### src/rtl/uart_pkg.sv
// Shared types and default parameters for the UART transmit path.
// The optional even-parity bit is enabled by defining UART_TX_PARITY_EN.
package uart_pkg;

  typedef enum logic [2:0] {
    IDLE,
    START,
    DATA,
    PARITY,
    STOP
  } tx_state_t;

  localparam int UART_DEFAULT_CLKS_PER_BIT = 868;
  localparam int UART_DEFAULT_DEPTH        = 16;

endpackage

### src/rtl/uart_tx_serializer.sv
// Frame serializer: START, 8 data bits LSB first, optional even parity, STOP.
// The parity state exists only when UART_TX_PARITY_EN is defined.
module uart_tx_serializer
  import uart_pkg::*;
#(
  parameter int CLKS_PER_BIT = UART_DEFAULT_CLKS_PER_BIT
) (
  input  logic       clk,
  input  logic       reset,
  input  logic [7:0] byte_in,
  input  logic       byte_valid,
  output logic       take,
  output logic       tx,
  output logic       active
);

  localparam int CNT_W = $clog2(CLKS_PER_BIT);
  localparam logic [CNT_W-1:0] CNT_LAST = CNT_W'(CLKS_PER_BIT - 1);

  tx_state_t        state, state_n;
  logic [CNT_W-1:0] cnt, cnt_n;
  logic [2:0]       bit_idx, bit_idx_n;
  logic [7:0]       shreg, shreg_n;
  logic             tx_n;
  logic             baud_done;
`ifdef UART_TX_PARITY_EN
  logic             par, par_n;
`endif

  assign baud_done = (cnt == CNT_LAST);
  // A new byte is only taken when the line is idle or the stop bit is ending,
  // which gives back-to-back frames without an idle gap.
  assign take      = byte_valid && ((state == IDLE) || ((state == STOP) && baud_done));
  assign active    = (state != IDLE);

  always_comb begin
    state_n   = state;
    bit_idx_n = bit_idx;
    shreg_n   = shreg;
`ifdef UART_TX_PARITY_EN
    par_n     = par;
`endif
    case (state)
      IDLE: begin
        if (take) begin
          state_n = START;
          shreg_n = byte_in;
`ifdef UART_TX_PARITY_EN
          par_n   = ^byte_in;
`endif
        end
      end
      START: begin
        if (baud_done) begin
          state_n   = DATA;
          bit_idx_n = 3'd0;
        end
      end
      DATA: begin
        if (baud_done) begin
          if (bit_idx == 3'd7) begin
`ifdef UART_TX_PARITY_EN
            state_n = PARITY;
`else
            state_n = STOP;
`endif
          end else begin
            bit_idx_n = bit_idx + 3'd1;
            shreg_n   = {1'b0, shreg[7:1]};
          end
        end
      end
`ifdef UART_TX_PARITY_EN
      PARITY: begin
        if (baud_done) state_n = STOP;
      end
`endif
      STOP: begin
        if (baud_done) begin
          if (take) begin
            state_n = START;
            shreg_n = byte_in;
`ifdef UART_TX_PARITY_EN
            par_n   = ^byte_in;
`endif
          end else begin
            state_n = IDLE;
          end
        end
      end
      default: state_n = IDLE;
    endcase
  end

  always_comb begin
    cnt_n = cnt + CNT_W'(1);
    if ((state_n != state) || (state == IDLE)) cnt_n = '0;
  end

  // tx is registered from the next-state view so it changes with the state.
  always_comb begin
    tx_n = 1'b1;
    case (state_n)
      START:   tx_n = 1'b0;
      DATA:    tx_n = shreg_n[0];
`ifdef UART_TX_PARITY_EN
      PARITY:  tx_n = par_n;
`endif
      default: tx_n = 1'b1;
    endcase
  end

  always_ff @(posedge clk) begin
    if (!reset) begin
      state   <= IDLE;
      cnt     <= '0;
      bit_idx <= 3'd0;
      shreg   <= 8'd0;
      tx      <= 1'b1;
`ifdef UART_TX_PARITY_EN
      par     <= 1'b0;
`endif
    end else begin
      state   <= state_n;
      cnt     <= cnt_n;
      bit_idx <= bit_idx_n;
      shreg   <= shreg_n;
      tx      <= tx_n;
`ifdef UART_TX_PARITY_EN
      par     <= par_n;
`endif
    end
  end

endmodule

### src/rtl/uart_tx_buffer.sv
// UART transmit buffer: valid/ready byte FIFO feeding an 8N1 serializer.
// Define UART_TX_PARITY_EN to append an even-parity bit to every frame.
module uart_tx_buffer
  import uart_pkg::*;
#(
  parameter int DEPTH        = UART_DEFAULT_DEPTH,
  parameter int CLKS_PER_BIT = UART_DEFAULT_CLKS_PER_BIT
) (
  input  logic                       clk,
  input  logic                       reset,
  input  logic [7:0]                 in_data,
  input  logic                       in_valid,
  output logic                       in_ready,
  output logic                       tx,
  output logic                       busy,
  output logic [$clog2(DEPTH+1)-1:0] level
);

  localparam int PTR_W = $clog2(DEPTH);
  localparam int LVL_W = $clog2(DEPTH + 1);
  localparam logic [LVL_W-1:0] FULL_LVL = LVL_W'(DEPTH);

  logic [7:0]       mem [DEPTH];
  logic [PTR_W-1:0] wr_ptr, rd_ptr;
  logic             push, pop;
  logic             ser_active;

  // Fullness is judged on the registered level, so a same-cycle pop never frees a slot.
  assign in_ready = reset && (level != FULL_LVL);
  assign push     = in_valid && in_ready;
  assign busy     = ser_active || (level != '0);

  always_ff @(posedge clk) begin
    if (!reset) begin
      wr_ptr <= '0;
      rd_ptr <= '0;
      level  <= '0;
      for (int i = 0; i < DEPTH; i++) mem[i] <= 8'd0;
    end else begin
      if (push) begin
        mem[wr_ptr] <= in_data;
        wr_ptr      <= wr_ptr + PTR_W'(1);
      end
      if (pop) rd_ptr <= rd_ptr + PTR_W'(1);
      case ({push, pop})
        2'b10:   level <= level + LVL_W'(1);
        2'b01:   level <= level - LVL_W'(1);
        default: level <= level;
      endcase
    end
  end

  uart_tx_serializer #(
    .CLKS_PER_BIT(CLKS_PER_BIT)
  ) u_serializer (
    .clk       (clk),
    .reset     (reset),
    .byte_in   (mem[rd_ptr]),
    .byte_valid(level != '0),
    .take      (pop),
    .tx        (tx),
    .active    (ser_active)
  );

endmodule

### config.mk
export PLATFORM = ihp-sg13g2
export DESIGN_NAME = uart_tx_buffer
export DESIGN_NICKNAME = d
export VERILOG_FILES = /design/src/rtl/uart_pkg.sv /design/src/rtl/uart_tx_serializer.sv /design/src/rtl/uart_tx_buffer.sv
export SDC_FILE = /design/constraint.sdc
export NUM_CORES = 1
export LEC_CHECK = 0
export ABC_CLOCK_PERIOD_IN_PS = 1400
export BUFFER_PORTS_ARGS = -buffer_cell sg13g2_buf_2
export CELL_PAD_IN_SITES_DETAIL_PLACEMENT = 1
export CELL_PAD_IN_SITES_GLOBAL_PLACEMENT = 2
export CORE_MARGIN = 30
export CORE_UTILIZATION = 39
export DETAILED_ROUTE_END_ITERATION = 10
export PLACE_DENSITY_LB_ADDON = 0.1
export SYNTH_ARGS = -nofsm -noshare
export SYNTH_HDL_FRONTEND = slang
export SYNTH_SLANG_ARGS = --single-unit
### constraint.sdc
create_clock -name clk -period 1.4 [get_ports clk]
set_clock_uncertainty 0.1 [all_clocks]
set_input_delay 0.14 -clock clk [delete_from_list [all_inputs] [get_ports clk]]
set_output_delay 0.14 -clock clk [all_outputs]
set_load 0.01 [all_outputs]
==> flow_summary.ini, run 1 <==
[finish]
nNetsFinal = 1279
regArea_um2 = 8339
area_delta_synth_final_pct = 31.28
multi_input_area_um2 = 6762
diodes = 0
fillerInstances = 2651
drive_gt1_share_pct = 19.19

[critical_path]
critPathKind = flip-flop to flip-flop
rr_worst_depth = 10
cp.required_ps = 1560
rrSetupSlack_ps = -70
critPathLaunchType = flip-flop
r2r-end = u_serializer.tx
r2r_start = level[1]
arrival_ps = 1630
max_stage_delay_ps = 190
worstPathMaxFanout = 5
path_cells = nor4_2, buf_2, buf_2, a21o_1, buf_1, a21o_2, buf_8, a21oi_1, a221oi_1, a21oi_1
critPathCaptureType = flip-flop
slowest_stage = dfrbpq_2

[placed_design]
post-dp-hpwl_um = 24960
io_buffers = 18
gp_congestion = 0.4879
pre_cts_ws_ps = -181.5

[run_status]
status = finished, violations left
violations = max-fanout violations, negative setup slack

[clock_tree]
clkLatencyLatePin_ps = 380
cts_tree = built
htree_levels = 5
cts_buffer_depth = 3
root_buffer = buf_8
clk_pin_slew_ps = 30
numCtsBuffers = 49
numClockSinks = 170

[routing]
drtIter0Drc = 307
ant_nets = 0
drc = 0
wl_per_cell_um = 26.60
viasPerCell = 5.442
wirelength_um = 33960
vias = 6949
wl_metal3_um = 14860
top_layer = Metal4
firstDrtPassIters = 4
wl_metal2_um = 18820
metal4_length_um = 288

[floorplanning]
tapCellCount = 0
dieArea_um2 = 69200
floorplan.rows = 53
core-area_um2 = 40580
initial_core_util_pct = 39.63
die_x_um = 263.1
boundaryPins = 19
die_h_um = 263.1

[global_route]
grt_usage_pct = 6.562
overflow = 0
grt_pass1_vias = 7696
antenna_found_initial = 0
grt_pass1_wl_um = 52770
grt_max_degree = 17

[synthesis]
synth_warnings = 1
yosysMostFrequentCell = nand2_1
synth_common_cells = 261 x nand2_1, 170 x dfrbpq_1, 135 x o21ai_1
synth_cell_type_count = 38
ys_top_cells_by_area = dfrbpq_1 52%, nand2_1 12%, o21ai_1 7.6%
syn_area_per_cell_um2 = 17.65
netlist_area_um2 = 16080
ys_ff_latch = 170
synth_ff_type = dfrbpq_1
seq_area_frac_synth_pct = 51.79
synth_area_leader_cell = dfrbpq_1
yosys.area.top_type_share_pct = 51.79
synthCells = 911

[sta]
slew_headroom_pct = 90.33
finalSetupViolations = 28
grt_setup_unrepaired = yes
worst_pin_slew_ps = 242.5
layout_setup_ws_ps = -69.31
period_minus_slack_ps = 1469
finalCritPeriodShare_pct = 105.0
fanout_violations = 1
hold_viol_final = 0
finalMaxSlewViolations = 0
fmax_mhz = 680.6

[pwr]
p_total_mw = 14.25
p_leak_nw = 1249
peakVddDrop_uv = 39350
powerDensity_nw_per_um2 = 674.8

[worst_hold_path]
hp-class = input port to flip-flop
hold_path_depth = 5
min_from = reset
holdPathEnd = mem[3][5]

[run]
cap_violations = 0
## flip-flops by register name (all words and copies together) (netlist names), named ones only
name,count
u_serializer.cnt,10
rd_ptr,4
u_serializer.tx,1
u_serializer.state,3
wr_ptr,4
u_serializer.bit_idx,3
level,5
mem,128
u_serializer.shreg,8
## stage by stage
step	util, %	area [um^2]	setup TNS [ps]	std cells	hold slack, ps
floorplan	-	17330	-24.38	1080	165.0
global placement	44.75	18160	-4403	1167	178.9
detailed placement	44.75	18160	-5705	1167	184.3
CTS	49.68	20160	-312.0	1251	44.23
global route	52.02	21110	-7589	1277	50.46
finish	52.02	21110	-737.0	1277	83.07
## worst max path at each step
stage / startpoint / cells past startpoint / end
after floorplan: level[2] / 7 / level[2]
after global placement: in_valid / 9 / mem[5][2]
after detailed placement: reset / 9 / mem[5][0]
after CTS: level[0] / 9 / mem[11][4]
after global routing: level[1] / 10 / u_serializer.tx
final: level[1] / 10 / u_serializer.tx
## critical path: cells and delay by family, from the launching register on
kind | cells | cell delay [ps]
DFF | 1 | 190
buffers and inverters | 4 | 410
and+or+nand+nor | 1 | 160
AOI/OAI and AO/OA | 5 | 530
## layer usage
| layer | GRT usage (%) | up-vias |
|---|---|---|
| Metal1 | - | 3804 |
| Metal2 | 15.96 | 3106 |
| Metal5 | 0 | - |
| Metal4 | 0.07468 | 0 |
| Metal3 | 10.72 | 39 |
## final cells by class
type	instances	share of cell area, %
inverters	14	0.3610
multi-input cells	633	32.03
repair buffers	230	14.84
tie cells	170	5.844
clock buffers	50	7.159
flip-flops and latches	170	39.50
clock inverters	10	0.2578
## placed cells by master, fill, tap and decap left out, types with 6 or more instances in the layout
cell type,synthesis,routed
a21o_1,10,9
a21oi_1,18,13
a21oi_2,3,8
a22oi_1,11,11
and3_1,9,9
buf_1,46,101
buf_16,4,24
buf_2,17,49
buf_4,16,7
buf_8,10,91
dfrbpq_1,170,164
dfrbpq_2,0,6
dlygate4sd3_1,0,8
inv_1,14,24
mux4_1,32,32
nand2_1,261,245
nand2_2,2,18
nand3_1,28,28
nand4_1,10,10
nor2_1,22,18
nor2_2,5,9
nor2b_1,14,8
nor2b_2,0,6
nor3_1,22,10
nor3_2,3,15
o21ai_1,135,135
tiehi,1,170
xnor2_1,9,9
xor2_1,13,13
## repair_timing
item / 4_1_cts / 5_1_grt
resized for setup: 31 / 95
endpoints found under the setup margin: 55 / 145
setup buffers: 18 / 29
hold buffers: 8 / 0
hold endpoints to repair: 62 / 0
gates cloned: 0 / 0
pin swaps: 16 / 24
## power by group
part	switching (mW)	internal, mW	total [mW]
sequential	0.101	6.85	6.95
clock	1.67	3.42	5.09
combinational	1.05	1.16	2.21
total	2.82	11.4	14.2
## kinds of logic after synthesis
logic type	Yosys count	synth area share (%)
xor gates and xnor gates	22	1.986
other	1	0.04513
buffers and inverters	107	7.548
DFF	170	51.79
AOI/OAI and AO/OA	179	10.61
and+or+nand+nor	398	20.21
muxes	34	7.808
No activity file was read; power rests on OpenSTA's default activity.
==> run 2: changes to the inputs <==
Settings changed: CORE_UTILIZATION 39 to 40, SYNTH_HIERARCHICAL set to 1.
==> flow_summary.ini, run 2 <==
[global_route]
grt_max_degree = 17
antenna_found_initial = 0
overflow = 0
grt_pass1_wl_um = 51210
grt_pass1_vias = 7288
grt_usage_pct = 6.401

[critical_path]
crit_top_cell = and2_1
slowest_stage = dfrbpq_2
critical_path_buf_inv_count = 3
worstPathMaxFanout = 5
critical_path.top_delay_family = simple AND/OR/NAND/NOR gates
max_stage_delay_ps = 190
critPathLaunchType = flip-flop
critPathKind = flip-flop to flip-flop
cp.required_ps = 1560
arrival_ps = 1610
path_cells = nor4_2, nand2b_1, and2_1, o21ai_1, inv_4, inv_2, and4_2, buf_8, xnor2_1, a21oi_1, and2_1
critPathCaptureType = flip-flop

[routing]
wl_per_cell_um = 28.29
firstDrtPassIters = 4
vias = 6752
ant_nets = 0
wirelength_um = 33300
viasPerCell = 5.737
drtIter0Drc = 313
drc = 0

[synthesis]
synth_common_cells = 170 x dfrbpq_1, 119 x nand2_1, 88 x o21ai_1
synth_xor_area_share_pct = 1.972
synth_compound_area_share_pct = 9.553
seq_area_frac_synth_pct = 51.42
synth-simple-area-share_pct = 17.29
yosysMostFrequentCell = dfrbpq_1
yosys.area.top_type_share_pct = 51.42
synth_comb_area_leader = simple AND/OR/NAND/NOR gates
ys_ff_latch = 170
synth_area_leader_cell = dfrbpq_1
synth.mux.area_fraction_pct = 11.11
synth_ff_type = dfrbpq_1
syn_area_per_cell_um2 = 19.30
synth_cell_type_count = 42
synthCells = 839
ys_top_cells_by_area = dfrbpq_1 51%, mux4_1 7.5%, nand2_1 5.3%
synth_warnings = 4
netlist_area_um2 = 16200

[sta]
finalCritPeriodShare_pct = 103.9
hold_viol_final = 0
fmax_mhz = 687.8
finalSetupViolations = 6
period_minus_slack_ps = 1454
tns_ps = -152.4
finalMaxSlewViolations = 0
layout_setup_ws_ps = -53.91
worst_pin_slew_ps = 285.0
grt_setup_unrepaired = yes
slew_headroom_pct = 88.64
fanout_violations = 1

[placed_design]
numPlacedInstances = 1081
gp_congestion = 0.4702
io_buffers = 18
placed_area_um2 = 17670
pre_cts_ws_ps = -80.80
post-dp-hpwl_um = 25760

[finish]
largest_reg_flops = 128
nNetsFinal = 1180
top_register = mem
finish.utilization_pct = 49.96
multi_input_area_um2 = 6543
layout_common_cells = 170 x tiehi, 167 x dfrbpq_1, 114 x nand2_1
final_cells = 1177
largest_registers = mem x128, u_serializer/cnt x10, u_serializer/shreg x8
fin_area_um2 = 20080
regArea_um2 = 8334
area_delta_synth_final_pct = 24.00
diodes = 0
drive_gt1_share_pct = 14.53
fillerInstances = 2613
final_common_cell = tiehi

[clock_tree]
clkLatencyLatePin_ps = 370
numCtsBuffers = 49
htree_levels = 5
numClockSinks = 170
root_buffer = buf_8
cts_tree = built
cts_buffer_depth = 3
clk_pin_slew_ps = 30

[floorplanning]
tapCellCount = 0
boundaryPins = 19
initial_core_util_pct = 40.29
core-area_um2 = 40200
die_h_um = 261.2
dieArea_um2 = 68230
floorplan.rows = 53
die_x_um = 261.2

[run_status]
status = finished, violations left
violations = max-fanout violations, negative setup slack

[run]
cap_violations = 0

[pwr]
powerDensity_nw_per_um2 = 726.0
p_leak_nw = 1282
peakVddDrop_uv = 12140

[worst_hold_path]
hp-class = input port to flip-flop
==> run 2: cell count changes after synthesis, moves of 6 or more <==
cell and delta:
and3_1 -6, nand3_1 +51, nor3_1 -20, buf_8 +8
and2_1 +36, mux2_1 +30, buf_1 -26, nand2_1 -142
nor2b_1 -10, a21oi_1 +32, o21ai_1 -47
==> run 2: worst reg2reg max path, stage by stage (launching register included) <==
cell	delay [ps]
dfrbpq_2	190
nor4_2	170
nand2b_1	100
and2_1	90
o21ai_1	80
inv_4	70
inv_2	40
and4_2	180
buf_8	80
xnor2_1	80
a21oi_1	70
and2_1	80
==> run 2: metal layers <==
layer / global-route usage (%) / part of all wire (%) / wire [um] / up-vias
Metal1: - / - / - / 3603
Metal2: 15.86 / 55 / 18150 / 3066
Metal3: 10.31 / 44 / 14580 / 83
Metal4: 0 / 1.7 / 559 / 0
Metal5: 0 / 0 / 0 / -
==> run 2: final cells by class <==
type	count	share of cell area, %
repair buffers	190	11.46
inverters	18	0.5602
clock buffers	49	7.490
clock inverters	10	0.2711
tie cells	170	6.144
flip-flops and latches	170	41.50
multi-input cells	570	32.58
==> run 2: power breakdown <==
group          switching [mW]  internal (mW)
clock network            1.63           3.41
logic                    1.22           1.25
registers               0.119           6.94
==> run 2: stage by stage <==
stage               power, mW  hold slack (ps)
global placement        9.248            175.7
detailed placement      9.295            182.8
floorplan               8.718            154.9
global route            15.10            117.1
CTS                     14.45            90.91
finish                  14.58            109.5
==> run 2: worst paths after layout <==
check / from / endpoint / slack (ps) / depth (start not counted)
worst max-delay path: level[1] / level[3] / -50 / 11
worst min-delay path: in_valid / mem[6][0] / 110 / 6
worst max register to register: level[1] / level[3] / -50 / 11
worst min register to register: mem[4][3] / mem[4][3] / 190 / 2
==> run 2: what timing repair did <==
item | CTS | global route
hold buffers | 9 | 0
endpoints found under the setup margin | 15 | 70
setup buffers | 5 | 26
resized for setup | 9 | 64
cloned | 0 | 0
pin swaps | 7 | 29
endpoints found under the hold margin | 69 | 0
==> run 2: kinds of logic (layout without fill, tap and decap cells) <==
group,after synthesis,count (layout)
flops,170,170
compound gates,163,163
buf+inv,97,267
xor+xnor,22,22
mux,64,64
other cells,2,170
simple gates,321,321
==> run 3: changes to the inputs <==
Settings changed: ABC_CLOCK_PERIOD_IN_PS 1400 to 1300.
Clock period 1.4 ns to 1.3 ns, I/O delays scaled along.
==> flow_summary.ini, run 3 (same netlist as run 2, synthesis figures left out) <==
[run_status]
status = finished, violations left
violations = max-fanout violations, negative setup slack

[critical_path]
rrSetupSlack_ps = -190
r2r_start = level[1]
cp.required_ps = 1440
worstPathMaxFanout = 5
crit_path_end = level[4]
crit_start = level[1]
critPathKind = flip-flop to flip-flop
critPathCaptureType = flip-flop
critPathLaunchType = flip-flop
arrival_ps = 1630
r2r-end = level[4]
rr_worst_depth = 11

[clock_tree]
clk_pin_slew_ps = 30
clkLatencyLatePin_ps = 380
cts_buffer_depth = 3
htree_levels = 5
numCtsBuffers = 49
root_buffer = buf_8
cts_tree = built
numClockSinks = 170

[finish]
final_cells = 1211
fin_area_um2 = 21190
largest_reg_flops = 128
nNetsFinal = 1214
area_delta_synth_final_pct = 30.82
diodes = 0
drive_gt1_share_pct = 22.87
largest_registers = mem x128, u_serializer/cnt x10, u_serializer/shreg x8
layout_common_cells = 170 x tiehi, 164 x dfrbpq_1, 112 x buf_1
final_common_cell = tiehi
top_register = mem

[floorplanning]
initial_core_util_pct = 40.29
boundaryPins = 19
floorplan.rows = 53
core-area_um2 = 40200
dieArea_um2 = 68230
tapCellCount = 0
die_x_um = 261.2
die_h_um = 261.2

[global_route]
grt_usage_pct = 6.707
grt_pass1_vias = 7464
antenna_found_initial = 0
grt_max_degree = 17
grt_pass1_wl_um = 53370
overflow = 0

[pwr]
p_sw_mw = 3.276
peakVddDrop_uv = 10750
swShare_pct = 20.43
power_frac_clock_pct = 33.8
combPwrFrac_pct = 18.8
p_leak_nw = 1229
powerDensity_nw_per_um2 = 756.8
seqPwrFrac_pct = 47.4
p_int_mw = 12.76

[routing]
wirelength_um = 35190
wl_per_cell_um = 29.06
ant_nets = 0
drc = 0
vias = 6974
viasPerCell = 5.759
drtIter0Drc = 298
firstDrtPassIters = 4

[placed_design]
placed_area_um2 = 17900
pre_cts_ws_ps = -131.4
gp_congestion = 0.4659
numPlacedInstances = 1096
post-dp-hpwl_um = 26230
io_buffers = 18

[sta]
fanout_violations = 1
worst_pin_slew_ps = 268.8
fmax_mhz = 671.2
finalSetupViolations = 151
finalMaxSlewViolations = 0
hold_viol_final = 0
finalCritPeriodShare_pct = 114.6
layout_setup_ws_ps = -189.9
grt_setup_unrepaired = yes
slew_headroom_pct = 89.28
period_minus_slack_ps = 1490

[worst_hold_path]
hp-class = flip-flop to flip-flop

[run]
cap_violations = 0
## run 3: changes by cell type in the layout (fill, tap and decap cells not counted), sizes merged
| cell | change |
|---|---|
| buf | +33 |
| dlygate4sd3 | +1 |
## run 3: layout make-up
class | instances | area, um^2
flip-flops and latches | 170 | 8339
tie cells | 170 | 1234
repair buffers | 224 | 3068
inverters | 18 | 114.3
clock buffers | 49 | 1504
fillers | 2559 | 19010
multi-input cells | 570 | 6873
clock inverters | 10 | 54.43
## run 3: timing repair
| action | in CTS | in global routing |
|---|---|---|
| pin swaps | 43 | 80 |
| endpoints found under the hold margin | 64 | 0 |
| hold buffers | 10 | 0 |
| cloned | 0 | 0 |
| gates resized for setup | 82 | 106 |
| setup buffers | 30 | 30 |
| setup endpoints to repair | 137 | 141 |
## run 3: worst min path at each step
stage | start | to | slack (ps) | cells past startpoint
finish | mem[10][1] | mem[10][1] | 190 | 2
detailed placement | mem[10][1] | mem[10][1] | 180 | 2
global route | mem[8][5] | mem[8][5] | 210 | 2
global placement | mem[12][5] | mem[12][5] | 170 | 2
floorplan | reset | u_serializer/shreg[0] | 140 | 2
CTS | mem[10][1] | mem[10][1] | 190 | 2
## run 3: per-layer routing
layer   global-route usage [%]  routed length (um)  vias to the layer above
Metal2                   17.14               19860                     3214
Metal3                   10.39               14820                       82
Metal5                       0                   0                        -
Metal4                       0                 514                        0
Metal1                       -                   -                     3678
## run 3: power by group through the flow
| stage | sequential [mW] | combinational [mW] | clock (mW) |
|---|---|---|---|
| finish | 7.59 | 3.01 | 5.43 |
| global route | 7.62 | 3.25 | 5.75 |
| CTS | 7.59 | 2.63 | 5.50 |
| detailed placement | 7.65 | 2.32 | 0 |
| global placement | 7.64 | 2.27 | 0 |
| floorplan | 7.64 | 1.79 | 0 |
## run 3: stage by stage
stage	setup TNS [ps]	hold WS, ps	power (mW)	utilization (%)
finish	-11820	193.5	16.03	52.71
global route	-19220	208.2	16.61	52.71
CTS	-1880	193.6	15.72	50.63
detailed placement	-6984	184.5	9.970	44.54
global placement	-5210	174.5	9.910	44.54
floorplan	-4620	144.9	9.434	-
## run 3: worst max-delay path, cell delays in order, from the launching register on
cell	delay, ps
dfrbpq_2	190
nor4_2	170
nand2b_1	100
and2_1	90
o21ai_1	90
inv_4	70
inv_2	40
and4_2	180
nand3_1	100
buf_1	90
nand3_1	50
a21oi_1	70
